### src/rtl/mem_arb_pkg.sv
// mem_arb_pkg: shared definitions for the instruction/data memory arbiter.
//   arb_state_e      - arbiter FSM state encoding
//   SIZE_*           - access size codes carried on d_size / m_size
//   NOP_INSN         - instruction returned to fetch when its access times out
//   TIMEOUT_DEFAULT  - default wait budget, in BUSY cycles
//   cnt_width()      - bits needed for a counter that reaches limit-1
package mem_arb_pkg;

    typedef enum logic [1:0] {
        ST_IDLE    = 2'd0,
        ST_BUSY_IF = 2'd1,
        ST_BUSY_D  = 2'd2,
        ST_RESP    = 2'd3
    } arb_state_e;

    localparam logic [1:0] SIZE_BYTE = 2'b00;
    localparam logic [1:0] SIZE_HALF = 2'b01;
    localparam logic [1:0] SIZE_WORD = 2'b10;
    localparam logic [1:0] SIZE_RSVD = 2'b11;

    localparam logic [31:0] NOP_INSN = 32'h0000_0013;

    localparam int unsigned TIMEOUT_DEFAULT = 16;

    function automatic int unsigned cnt_width(input int unsigned limit);
        return (limit <= 2) ? 1 : $clog2(limit);
    endfunction

endpackage

### src/rtl/wait_timer.sv
// wait_timer: counts cycles spent waiting on memory.
//   clk, rst  - clock, synchronous active-high reset
//   clr_i     - return count to zero (takes priority over en_i)
//   en_i      - advance the count by one this cycle
//   tc_o      - count has reached LIMIT-1; the count holds there
module wait_timer
    import mem_arb_pkg::*;
#(
    parameter int unsigned LIMIT = TIMEOUT_DEFAULT
) (
    input  logic clk,
    input  logic rst,
    input  logic clr_i,
    input  logic en_i,
    output logic tc_o
);

    localparam int unsigned   W      = cnt_width(LIMIT);
    localparam logic [W-1:0]  TC_VAL = W'(LIMIT - 1);

    logic [W-1:0] cnt_q;
    logic [W-1:0] cnt_d;

    always_comb begin
        cnt_d = cnt_q;
        if (clr_i) begin
            cnt_d = '0;
        end else if (en_i && !tc_o) begin
            cnt_d = cnt_q + 1'b1;
        end
    end

    always_ff @(posedge clk) begin
        if (rst) begin
            cnt_q <= '0;
        end else begin
            cnt_q <= cnt_d;
        end
    end

    assign tc_o = (cnt_q == TC_VAL);

endmodule

### src/rtl/mem_arbiter.sv
// mem_arbiter: shares one memory port between instruction fetch and the
// data (load/store) stage, one access outstanding at a time.
//   clk, rst                 - clock, synchronous active-high reset
//   if_req/if_addr           - fetch request (held until if_ack)
//   if_rdata/if_ack          - fetched word, one-cycle completion pulse
//   d_req/d_we/d_size/d_addr/d_wdata - data request (held until d_ack)
//   d_rdata/d_ack/d_err      - load data, completion pulse, timeout/bad-size
//   m_req/m_we/m_size/m_addr/m_wdata - memory request and attributes
//   m_rdata/m_ready          - memory read data, completion handshake
//   stall_fetch/stall_pipe   - requester waiting on its ack
//
//   state      | meaning
//   -----------+---------------------------------------------------------
//   ST_IDLE    | no access; arbitrate and latch the winner's attributes
//   ST_BUSY_IF | fetch access on the memory port, waiting for m_ready
//   ST_BUSY_D  | data access on the memory port, waiting for m_ready
//   ST_RESP    | one-cycle ack to the granted requester, no new grant
module mem_arbiter
    import mem_arb_pkg::*;
#(
    parameter int unsigned TIMEOUT = TIMEOUT_DEFAULT
) (
    input  logic        clk,
    input  logic        rst,
    input  logic        if_req,
    input  logic [31:0] if_addr,
    output logic [31:0] if_rdata,
    output logic        if_ack,
    input  logic        d_req,
    input  logic        d_we,
    input  logic [1:0]  d_size,
    input  logic [31:0] d_addr,
    input  logic [31:0] d_wdata,
    output logic [31:0] d_rdata,
    output logic        d_ack,
    output logic        d_err,
    output logic        m_req,
    output logic        m_we,
    output logic [1:0]  m_size,
    output logic [31:0] m_addr,
    output logic [31:0] m_wdata,
    input  logic [31:0] m_rdata,
    input  logic        m_ready,
    output logic        stall_fetch,
    output logic        stall_pipe
);

    arb_state_e  state_q, state_d;
    logic [31:0] addr_q, addr_d;
    logic [31:0] wdata_q, wdata_d;
    logic [1:0]  size_q, size_d;
    logic        we_q, we_d;
    logic        gnt_data_q, gnt_data_d;    // owner of the current access
    logic        last_data_q, last_data_d;  // last grant went to data
    logic [31:0] resp_q, resp_d;
    logic        err_q, err_d;

    logic busy;
    logic grant_data;
    logic timer_tc;

    assign busy = (state_q == ST_BUSY_IF) || (state_q == ST_BUSY_D);

    // Data has priority in a conflict, except straight after a data grant,
    // so a stream of loads/stores cannot starve fetch.
    assign grant_data = d_req && (!if_req || !last_data_q);

    wait_timer #(
        .LIMIT (TIMEOUT)
    ) u_wait_timer (
        .clk   (clk),
        .rst   (rst),
        .clr_i (state_q == ST_IDLE),
        .en_i  (busy && !m_ready),
        .tc_o  (timer_tc)
    );

    always_comb begin
        state_d     = state_q;
        addr_d      = addr_q;
        wdata_d     = wdata_q;
        size_d      = size_q;
        we_d        = we_q;
        gnt_data_d  = gnt_data_q;
        last_data_d = last_data_q;
        resp_d      = resp_q;
        err_d       = err_q;

        case (state_q)
            ST_IDLE: begin
                if (grant_data) begin
                    addr_d      = d_addr;
                    wdata_d     = d_wdata;
                    size_d      = d_size;
                    we_d        = d_we;
                    gnt_data_d  = 1'b1;
                    last_data_d = 1'b1;
                    err_d       = 1'b0;
                    if (d_size == SIZE_RSVD) begin
                        // Reserved size never reaches memory.
                        resp_d  = '0;
                        err_d   = 1'b1;
                        state_d = ST_RESP;
                    end else begin
                        state_d = ST_BUSY_D;
                    end
                end else if (if_req) begin
                    addr_d      = if_addr;
                    wdata_d     = '0;
                    size_d      = SIZE_WORD;
                    we_d        = 1'b0;
                    gnt_data_d  = 1'b0;
                    last_data_d = 1'b0;
                    err_d       = 1'b0;
                    state_d     = ST_BUSY_IF;
                end
            end
            ST_BUSY_IF, ST_BUSY_D: begin
                // A ready arriving on the last allowed cycle still completes.
                if (m_ready) begin
                    resp_d  = we_q ? 32'h0 : m_rdata;
                    err_d   = 1'b0;
                    state_d = ST_RESP;
                end else if (timer_tc) begin
                    // Fetch gets a NOP so the pipeline keeps moving.
                    resp_d  = gnt_data_q ? 32'h0 : NOP_INSN;
                    err_d   = gnt_data_q;
                    state_d = ST_RESP;
                end
            end
            ST_RESP: begin
                state_d = ST_IDLE;
            end
            default: begin
                state_d = ST_IDLE;
            end
        endcase
    end

    always_ff @(posedge clk) begin
        if (rst) begin
            state_q     <= ST_IDLE;
            addr_q      <= '0;
            wdata_q     <= '0;
            size_q      <= SIZE_WORD;
            we_q        <= 1'b0;
            gnt_data_q  <= 1'b0;
            last_data_q <= 1'b0;
            resp_q      <= '0;
            err_q       <= 1'b0;
        end else begin
            state_q     <= state_d;
            addr_q      <= addr_d;
            wdata_q     <= wdata_d;
            size_q      <= size_d;
            we_q        <= we_d;
            gnt_data_q  <= gnt_data_d;
            last_data_q <= last_data_d;
            resp_q      <= resp_d;
            err_q       <= err_d;
        end
    end

    assign m_req   = busy;
    assign m_we    = busy && we_q;
    assign m_size  = size_q;
    assign m_addr  = addr_q;
    assign m_wdata = wdata_q;

    assign if_ack   = (state_q == ST_RESP) && !gnt_data_q;
    assign d_ack    = (state_q == ST_RESP) && gnt_data_q;
    assign d_err    = d_ack && err_q;
    assign if_rdata = resp_q;
    assign d_rdata  = resp_q;

    assign stall_fetch = if_req && !if_ack;
    assign stall_pipe  = d_req && !d_ack;

endmodule

### config.mk
export PLATFORM = asap7
export DESIGN_NAME = mem_arbiter
export DESIGN_NICKNAME = d
export VERILOG_FILES = /design/src/rtl/mem_arb_pkg.sv /design/src/rtl/wait_timer.sv /design/src/rtl/mem_arbiter.sv
export SDC_FILE = /design/constraint.sdc
export NUM_CORES = 1
export LEC_CHECK = 0
export BUFFER_PORTS_ARGS = -buffer_cell BUFx2_ASAP7_75t_R
export CAP_MARGIN = 15
export CORE_ASPECT_RATIO = 0.5
export CORE_MARGIN = 3
export CORE_UTILIZATION = 44
export CORNER = TC
export CTS_CLUSTER_DIAMETER = 5
export DETAILED_ROUTE_END_ITERATION = 10
export GPL_TIMING_DRIVEN = 0
export HOLD_SLACK_MARGIN = 12.0
export PLACE_DENSITY = 0.86
export SLEW_MARGIN = 20
export SYNTH_ARGS = -nofsm -noshare
export SYNTH_HDL_FRONTEND = slang
export SYNTH_HIERARCHICAL = 1
export SYNTH_MINIMUM_KEEP_SIZE = 0
export SYNTH_SLANG_ARGS = --single-unit
### constraint.sdc
# times in ps, capacitances in fF
create_clock -name clk -period 290 [get_ports clk]
set_clock_uncertainty 5 [all_clocks]
set_input_delay 43.5 -clock clk [delete_from_list [all_inputs] [get_ports clk]]
set_output_delay 43.5 -clock clk [all_outputs]
set_load 2 [all_outputs]
### asap7_excerpts/config.mk
# Some lines of asap7/config.mk
# A value set with ?= is a default, which the design's own settings replace.
export DONT_USE_CELLS          = *x1p*_ASAP7* *xp*_ASAP7*
export DONT_USE_CELLS          += SDF* ICG*
export IO_PLACER_H             ?= M4
export IO_PLACER_V             ?= M5
export PLACE_DENSITY ?= 0.60
export MIN_ROUTING_LAYER       ?= M2
export MIN_CLK_ROUTING_LAYER   ?= M4
export MAX_ROUTING_LAYER       ?= M7
### asap7_excerpts/tech.lef
# Some lines of asap7/lef/asap7_tech_1x_201209.lef
LAYER M2
  TYPE ROUTING ;
  DIRECTION HORIZONTAL ;
  WIDTH 0.018 ;
  PITCH 0.045 0.036 ;
END M2
LAYER M3
  TYPE ROUTING ;
  DIRECTION VERTICAL ;
  PITCH 0.036 ;
  WIDTH 0.018 ;
END M3
LAYER M4
  TYPE ROUTING ;
  DIRECTION HORIZONTAL ;
  PITCH 0.048 ;
  WIDTH 0.024 ;
END M4
LAYER M5
  TYPE ROUTING ;
  DIRECTION VERTICAL ;
  PITCH 0.048 ;
  WIDTH 0.024 ;
END M5
LAYER M6
  TYPE ROUTING ;
  DIRECTION HORIZONTAL ;
  PITCH 0.064 ;
  WIDTH 0.032 ;
END M6
LAYER M7
  TYPE ROUTING ;
  DIRECTION VERTICAL ;
  PITCH 0.064 ;
  WIDTH 0.032 ;
  TYPE ROUTING ;
  DIRECTION VERTICAL ;
END M7
# Some lines of asap7/lef/asap7sc7p5t_28_R_1x_220121a.lef
SITE asap7sc7p5t
  CLASS CORE ;
  SIZE 0.054 BY 0.270 ;
END asap7sc7p5t
### asap7_excerpts/setRC.tcl
# Some lines of asap7/setRC.tcl
# Resistance in kohm and capacitance in fF, per um of wire. Final timing uses extracted values instead.
set_layer_rc -layer M2 -resistance 4.62311E-02 -capacitance 1.84542E-01
set_layer_rc -layer M3 -resistance 3.63251E-02 -capacitance 1.53955E-01
set_layer_rc -layer M4 -resistance 2.03083E-02 -capacitance 1.89434E-01
set_layer_rc -layer M5 -resistance 1.93005E-02 -capacitance 1.71593E-01
set_layer_rc -layer M6 -resistance 1.18619E-02 -capacitance 1.76146E-01
set_layer_rc -layer M7 -resistance 1.25311E-02 -capacitance 1.47030E-01
set_wire_rc -signal -resistance 3.23151E-02 -capacitance 1.73323E-01
set_wire_rc -clock -resistance 5.13971E-02 -capacitance 1.44549E-01
### asap7_excerpts/cells.lib
/* Parts of the Liberty data used for synthesis and timing (excerpt, values as in the source).
   Cells: for some kinds of gate, the type with the most total area after synthesis. Some cells of
   the worst setup path after synthesis are included. Delay tables are given for some arcs of that
   path, cut to the rows and columns near its slews and loads. Of an arc's conditions, only those
   that set its delay on the path are kept. The other tables are samples, cut to their first index
   points. Units and nominal conditions, the same in each file, are given once. Everything else is
   left out. */
/* asap7/lib/NLDM/asap7sc7p5t_AO_RVT_TT_nldm_211120.lib.gz */
library (asap7sc7p5t_AO_RVT_TT_nldm_211120) {
  delay_model : table_lookup;
  capacitive_load_unit (1,ff);
  leakage_power_unit : "1pW";
  time_unit : "1ps";
  voltage_unit : "1V";
  input_threshold_pct_fall : 50;
  input_threshold_pct_rise : 50;
  nom_temperature : 25;
  nom_voltage : 0.7;
  output_threshold_pct_fall : 50;
  output_threshold_pct_rise : 50;
  slew_lower_threshold_pct_fall : 10;
  slew_lower_threshold_pct_rise : 10;
  slew_upper_threshold_pct_fall : 90;
  slew_upper_threshold_pct_rise : 90;
  operating_conditions (PVT_0P7V_25C) {
    process : 1;
    temperature : 25;
    voltage : 0.7;
  }
  lu_table_template (delay_template_7x7_x1) {
    variable_1 : input_net_transition;
    variable_2 : total_output_net_capacitance;
  }
  cell (AO32x1_ASAP7_75t_R) {
    area : 0.11664;
    pin (Y) {
      direction : output;
      function : "(A1 * A2 * A3) + (B1 * B2)";
      timing () {
        related_pin : "A3";
        timing_sense : positive_unate;
        timing_type : combinational;
        when : "(A1 * A2 * B1 * !B2)";
        cell_fall (delay_template_7x7_x1) {
          index_1 ("10, 20, 40, 80");
          index_2 ("0.72, 1.44");
          values ( \
            "31.2542, 34.6926", \
            "33.9202, 37.3671", \
            "39.0819, 42.5311", \
            "47.4396, 51.0664" \
          );
        }
      }
    }
    pin (A1) {
      direction : input;
      capacitance : 0.502399;
    }
    pin (A2) {
      direction : input;
      capacitance : 0.416872;
    }
    pin (A3) {
      direction : input;
      capacitance : 0.465327;
    }
    pin (B1) {
      direction : input;
      capacitance : 0.443051;
    }
    pin (B2) {
      direction : input;
      capacitance : 0.401133;
    }
  }
}
/* asap7/lib/NLDM/asap7sc7p5t_INVBUF_RVT_TT_nldm_220122.lib.gz */
library (asap7sc7p5t_INVBUF_RVT_TT_nldm_211120) {
  lu_table_template (delay_template_7x7_x1) {
    variable_1 : input_net_transition;
    variable_2 : total_output_net_capacitance;
  }
  cell (BUFx2_ASAP7_75t_R) {
    area : 0.0729;
    leakage_power () {
      value : 136.426;
    }
    pin (Y) {
      direction : output;
      function : "A";
    }
    pin (A) {
      direction : input;
      capacitance : 0.534279;
    }
  }
  cell (INVx1_ASAP7_75t_R) {
    area : 0.04374;
    pin (Y) {
      direction : output;
      function : "!A";
      timing () {
        related_pin : "A";
        timing_sense : negative_unate;
        timing_type : combinational;
        cell_rise (delay_template_7x7_x1) {
          index_1 ("10, 20");
          index_2 ("1.44, 2.88, 5.76");
          values ( \
            "11.6159, 17.3129, 28.738", \
            "15.2686, 21.1646, 32.4575" \
          );
        }
      }
    }
    pin (A) {
      direction : input;
      capacitance : 0.619928;
    }
  }
}
/* asap7/lib/NLDM/asap7sc7p5t_OA_RVT_TT_nldm_211120.lib.gz */
library (asap7sc7p5t_OA_RVT_TT_nldm_211120) {
  power_lut_template (power_template_7x7_x1) {
    variable_1 : input_transition_time;
    variable_2 : total_output_net_capacitance;
  }
  cell (OA211x2_ASAP7_75t_R) {
    area : 0.11664;
    leakage_power () {
      value : 158.446;
    }
    pin (Y) {
      direction : output;
      function : "(A1 * B * C) + (A2 * B * C)";
      internal_power () {
        related_pin : "C";
        when : "(!A1 * A2 * B)";
        rise_power (power_template_7x7_x1) {
          index_1 ("5, 10, 20");
          index_2 ("1.44, 2.88, 5.76");
          values ( \
            "0.182451, 0.188444, 0.196101", \
            "0.18054, 0.186668, 0.194851", \
            "0.179179, 0.184837, 0.192528" \
          );
        }
      }
    }
    pin (A1) {
      direction : input;
      capacitance : 0.488092;
    }
    pin (A2) {
      direction : input;
      capacitance : 0.516908;
    }
    pin (B) {
      direction : input;
      capacitance : 0.393812;
    }
    pin (C) {
      direction : input;
      capacitance : 0.404454;
    }
  }
}
/* asap7/lib/NLDM/asap7sc7p5t_SEQ_RVT_TT_nldm_220123.lib */
library (asap7sc7p5t_SEQ_RVT_TT_nldm_220123) {
  lu_table_template (delay_template_7x7) {
    variable_1 : input_net_transition;
    variable_2 : total_output_net_capacitance;
  }
  power_lut_template (passive_power_template_7x1) {
    variable_1 : input_transition_time;
  }
  cell (DFFHQNx1_ASAP7_75t_R) {
    area : 0.2916;
    leakage_power () {
      value : 229.737;
    }
    pin (QN) {
      direction : output;
      function : "IQN";
      timing () {
        related_pin : "CLK";
        timing_sense : non_unate;
        timing_type : rising_edge;
        cell_fall (delay_template_7x7) {
          index_1 ("5, 10");
          index_2 ("2.88, 5.76");
          values ( \
            "58.9449, 71.3712", \
            "60.6831, 73.1098" \
          );
        }
      }
    }
    pin (CLK) {
      direction : input;
      capacitance : 0.474736;
      internal_power () {
        when : "(!D * !QN)";
        fall_power (passive_power_template_7x1) {
          index_1 ("5, 10");
          values ( \
            "0.573837, 0.570405" \
          );
        }
      }
    }
    pin (D) {
      direction : input;
      capacitance : 0.558822;
    }
    ff (IQN,IQNN) {
      clocked_on : "CLK";
      next_state : "!D";
    }
  }
}
/* asap7/lib/NLDM/asap7sc7p5t_SIMPLE_RVT_TT_nldm_211120.lib.gz */
library (asap7sc7p5t_SIMPLE_RVT_TT_nldm_211120) {
  lu_table_template (delay_template_7x7_x1) {
    variable_1 : input_net_transition;
    variable_2 : total_output_net_capacitance;
  }
  cell (MAJx2_ASAP7_75t_R) {
    area : 0.13122;
    pin (Y) {
      direction : output;
      function : "(A * B) + (A * C) + (B * C)";
      timing () {
        related_pin : "C";
        timing_sense : positive_unate;
        timing_type : combinational;
        when : "(!A * B)";
        cell_fall (delay_template_7x7_x1) {
          index_1 ("5, 10, 20");
          index_2 ("2.88, 5.76, 11.52");
          values ( \
            "30.654, 36.5086, 46.7065", \
            "32.2831, 38.1369, 48.3379", \
            "35.1627, 41.0159, 51.2183" \
          );
        }
      }
    }
    pin (A) {
      direction : input;
      capacitance : 0.597618;
    }
    pin (B) {
      direction : input;
      capacitance : 1.12771;
    }
    pin (C) {
      direction : input;
      capacitance : 0.95901;
    }
  }
  cell (OR4x1_ASAP7_75t_R) {
    area : 0.10206;
    pin (Y) {
      direction : output;
      function : "(A) + (B) + (C) + (D)";
      timing () {
        related_pin : "D";
        timing_sense : positive_unate;
        timing_type : combinational;
        cell_fall (delay_template_7x7_x1) {
          index_1 ("40, 80");
          index_2 ("0.72, 1.44");
          values ( \
            "42.9612, 47.0284", \
            "47.8582, 52.0525" \
          );
        }
      }
    }
    pin (A) {
      direction : input;
      capacitance : 0.596175;
    }
    pin (B) {
      direction : input;
      capacitance : 0.551855;
    }
    pin (C) {
      direction : input;
      capacitance : 0.547777;
    }
    pin (D) {
      direction : input;
      capacitance : 0.567232;
    }
  }
}
The excerpt's cells in the synthesized netlist
cells by type
  cell                           number  total area (um^2)
  DFFHQNx1                       107     31.201
  OA211x2                        66      7.698
  BUFx2                          71      5.176
  INVx1                          113     4.943
  AO32x1                         29      3.383
  OR4x1                          3       0.306
  MAJx2                          1       0.131
  types not in the excerpt (24)  196     22.934
  total                          586     75.772

Worst setup path after synthesis, arc by arc
OpenSTA, ideal clock, no wires.

start of the path
  path kind = register -> register
  launch clock arrival = 0.0 ps

arc by arc
  cell      pins       edge in and out  slew at the input (ps)  fanout  output load (fF)  arc delay (ps)  arrival at the output (ps)
  DFFHQNx1  CLK to QN  rise to fall     0.0                     7       4.68              65.0            65.0
  OR4x1     D to Y     fall to fall     46.3                    2       1.16              46.2            111.2
  INVx1     A to Y     fall to rise     17.4                    2       1.57              14.9            126.1
  NOR2x1    B to Y     rise to fall     18.2                    3       2.06              16.4            142.5
  MAJx2     C to Y     fall to fall     18.9                    4       3.18              35.4            177.9
  AO21x1    B to Y     fall to fall     18.2                    5       2.52              31.2            209.1
  BUFx2     A to Y     fall to fall     21.5                    10      6.56              33.9            243.0
  AO32x1    A3 to Y    fall to fall     26.4                    1       0.56              34.8            277.8

end of the path
  arrival = 277.8 ps
  data required time = 278.6 ps
  setup slack = 0.8 ps

==> impl_metrics.toml <==
[detailed_routing]
drc = 0
via_per_inst = 6.85
wl_per_cell_um = 2.60
wl_um = 2750
drt_iter0_markers = 154
dr_total_vias = 7251
first_pass_iters = 4
ant_nets = 0

[power_and_ir_drop]
p_leak_nw = 106
ir_worst_vdd_v = 0.00406
power.density_nw_per_um2 = 13200
power_w = 0.00144

[finish]
syn2layout_area_growth_pct = 44.2
drive_gt1_share_pct = 67.3
num-nets-final = 1123
final_common_cell = "BUFx2"
layout_common_cells = "BUFx2, INVx1, DFFHQNx1"
insertedDiodeCount = 0

[critical_path]
r2r_slack_ps = 8
worstPathMaxFanout = 3
startpoint = "state_q[0]"
r2r-start = "u_wait_timer/cnt_q[2]"
critPathKind = "reg2out"
crit_arrival_ps = 241
critPathRequiredTime_ps = 242
endpoint_kind = "output pin"
cp-start-kind = "flop"

[global_route]
grt_pass1_wl_um = 3840
global_route.usage.total_pct = 8.27
grt_remaining_overflow = 0
grt_pass1_vias = 6857
grt_max_degree = 21

[synthesis]
syn_inst = 586
ys_ff_latch = 107
yosysSeqAreaShare_pct = 41.2
syn_area_per_cell_sq_um = 0.129
synth_fp_nets = 722
synth_area_sq_um = 75.8
yosysWarnings = 33
synth_cell_types = 31

[die]
die_h_um = 15.3
fp-row-count = 33
fp.dieW_um = 24.6
ios = 273
core-area_sq_um = 165
die_area_sq_um = 375
initial_utilization_pct = 45.9

[timing]
report.final.hold_viol_count = 0
fin_crit_sh_pct = 99.7
min_period_ps = 289
setup_ws_ps = 0.749
max-slew-margin-rel_pct = 78.3
tightest_slew_ps = 69.5
rsz0062_at_grt = "true"
setup_viol = 0
drv_slew = 0
max_freq_mhz = 3460

[cts]
cts_root_buffer = "BUFx4"
cts_buffers = 9
cts.sinks = 107
clkTransAtPathRegs_ps = 34
insertion_delay_ps = 68
h-tree-depth = 3
cts_tree = "built"
clk_path_buf_depth = 2

[placement]
port_buffers = 272
place_hpwl_um = 2190
gp_congestion = 0.578
dp_slack_ps = -25.3

[worst_hold_path]
hold_start = "m_ready"
min_path_type = "in2reg"

[job]
maxCapViolCount = 0

[run_status]
status = "finished, final reports clean"
[metrics by stage]
stage	hold WS, ps	cell area (sq um)	util, %	setup TNS, ps	std cells
finish	14.7	109	66.2	0	1058
global placement	53.7	97.5	59.1	-477	924
CTS	12.2	108	65.4	-33.6	1047
global route	12.0	109	66.2	-11.5	1058
floorplan	45.5	75.8	-	0	586
detailed placement	56.3	97.5	59.1	-585	924
[critical path: stages, from the launching register on]
cell and delay [ps]:
DFFHQNx1 63, BUFx3 26, OR3x1 38, AND2x2 28, BUFx6f 18
[kinds of logic (layout without fill, tap and decap cells)]
group | Yosys count | in the layout | synth area share [%]
simple gates | 97 | 97 | 13.5
fa+ha+maj | 1 | 1 | 0.173
flops | 107 | 107 | 41.2
xor+xnor | 1 | 1 | 0.212
compound gates | 189 | 189 | 29.8
buf+inv | 191 | 597 | 15.1
[synth_stat cells]
| library cell | count | area, sq um |
|---|---|---|
| AND4x1 | 2 | 0.204 |
| AO211x2 | 1 | 0.233 |
| AOI211x1 | 4 | 0.700 |
| NAND2x2 | 1 | 0.146 |
| BUFx4f | 1 | 0.117 |
| OA211x2 | 66 | 7.70 |
| AO21x1 | 35 | 3.06 |
| BUFx2 | 71 | 5.18 |
| AND2x2 | 12 | 1.05 |
| OR4x1 | 3 | 0.306 |
| XNOR2x2 | 1 | 0.160 |
| NAND2x1 | 1 | 0.0875 |
| OA21x2 | 5 | 0.510 |
| AOI221x1 | 3 | 0.612 |
| AND3x1 | 2 | 0.175 |
| AOI21x1 | 5 | 0.583 |
| OR3x1 | 5 | 0.437 |
| BUFx6f | 3 | 0.437 |
| DFFHQNx1 | 107 | 31.2 |
| AO22x1 | 10 | 1.31 |
| AO33x2 | 1 | 0.146 |
| OAI21x1 | 2 | 0.233 |
| AND2x4 | 27 | 3.94 |
| AO22x2 | 28 | 4.08 |
| BUFx12f | 3 | 0.787 |
| AO32x1 | 29 | 3.38 |
| INVx1 | 113 | 4.94 |
| MAJx2 | 1 | 0.131 |
| OR2x2 | 36 | 3.15 |
| NAND3x1 | 1 | 0.160 |
| NOR2x1 | 7 | 0.612 |
[metal layers]
metal	up-vias	routed length [um]	track usage [%]
M4	259	280	3.39
M6	0	0	0
M2	3690	732	12.6
M1	2756	-	-
M7	-	0	0
M5	2	466	7.92
M3	544	1270	17.0
[path summary, 6_finish.rpt]
check                                        endpoint  depth (start not counted)
worst min-delay path            u_wait_timer/cnt_q[1]                          3
worst max-delay path                       stall_pipe                          4
worst max register to register            d_rdata[28]                          7
worst min register to register             d_rdata[1]                          2
[timing repair]
item                                    4_1_cts  5_1_grt
gates resized for setup                       3       17
endpoints found under the setup margin       35       35
endpoints found under the hold margin        73        5
pin swaps                                     1        4
hold buffers                                 98        5
setup buffers                                 9        6
[final cells by class]
cell class | count | area, sq um
repair buffers | 390 | 28.8
clock inverters | 6 | 1.12
flip-flops and latches | 107 | 31.2
clock buffers | 10 | 1.36
fillers | 764 | 55.8
inverters | 113 | 4.99
well taps | 66 | 1.92
multi-input cells | 288 | 33.1
plain buffers | 78 | 6.75
[power breakdown]
| group | switching [W] | internal (W) | total, W |
|---|---|---|---|
| Combinational | 0.000290 | 0.000316 | 0.000606 |
| Clock | 0.000170 | 0.000108 | 0.000277 |
| Sequential | 0.0000195 | 0.000535 | 0.000555 |
| Total | 0.000479 | 0.000959 | 0.00144 |
[sequential cells by signal, summed over array words and instances, names as in the netlist]
signal,flops
m_addr,32
we_q,1
m_wdata,32
state_q,2
last_data_q,1
d_rdata,32
u_wait_timer/cnt_q,4
err_q,1
m_size,2
No activity file was read; power rests on OpenSTA's default activity.
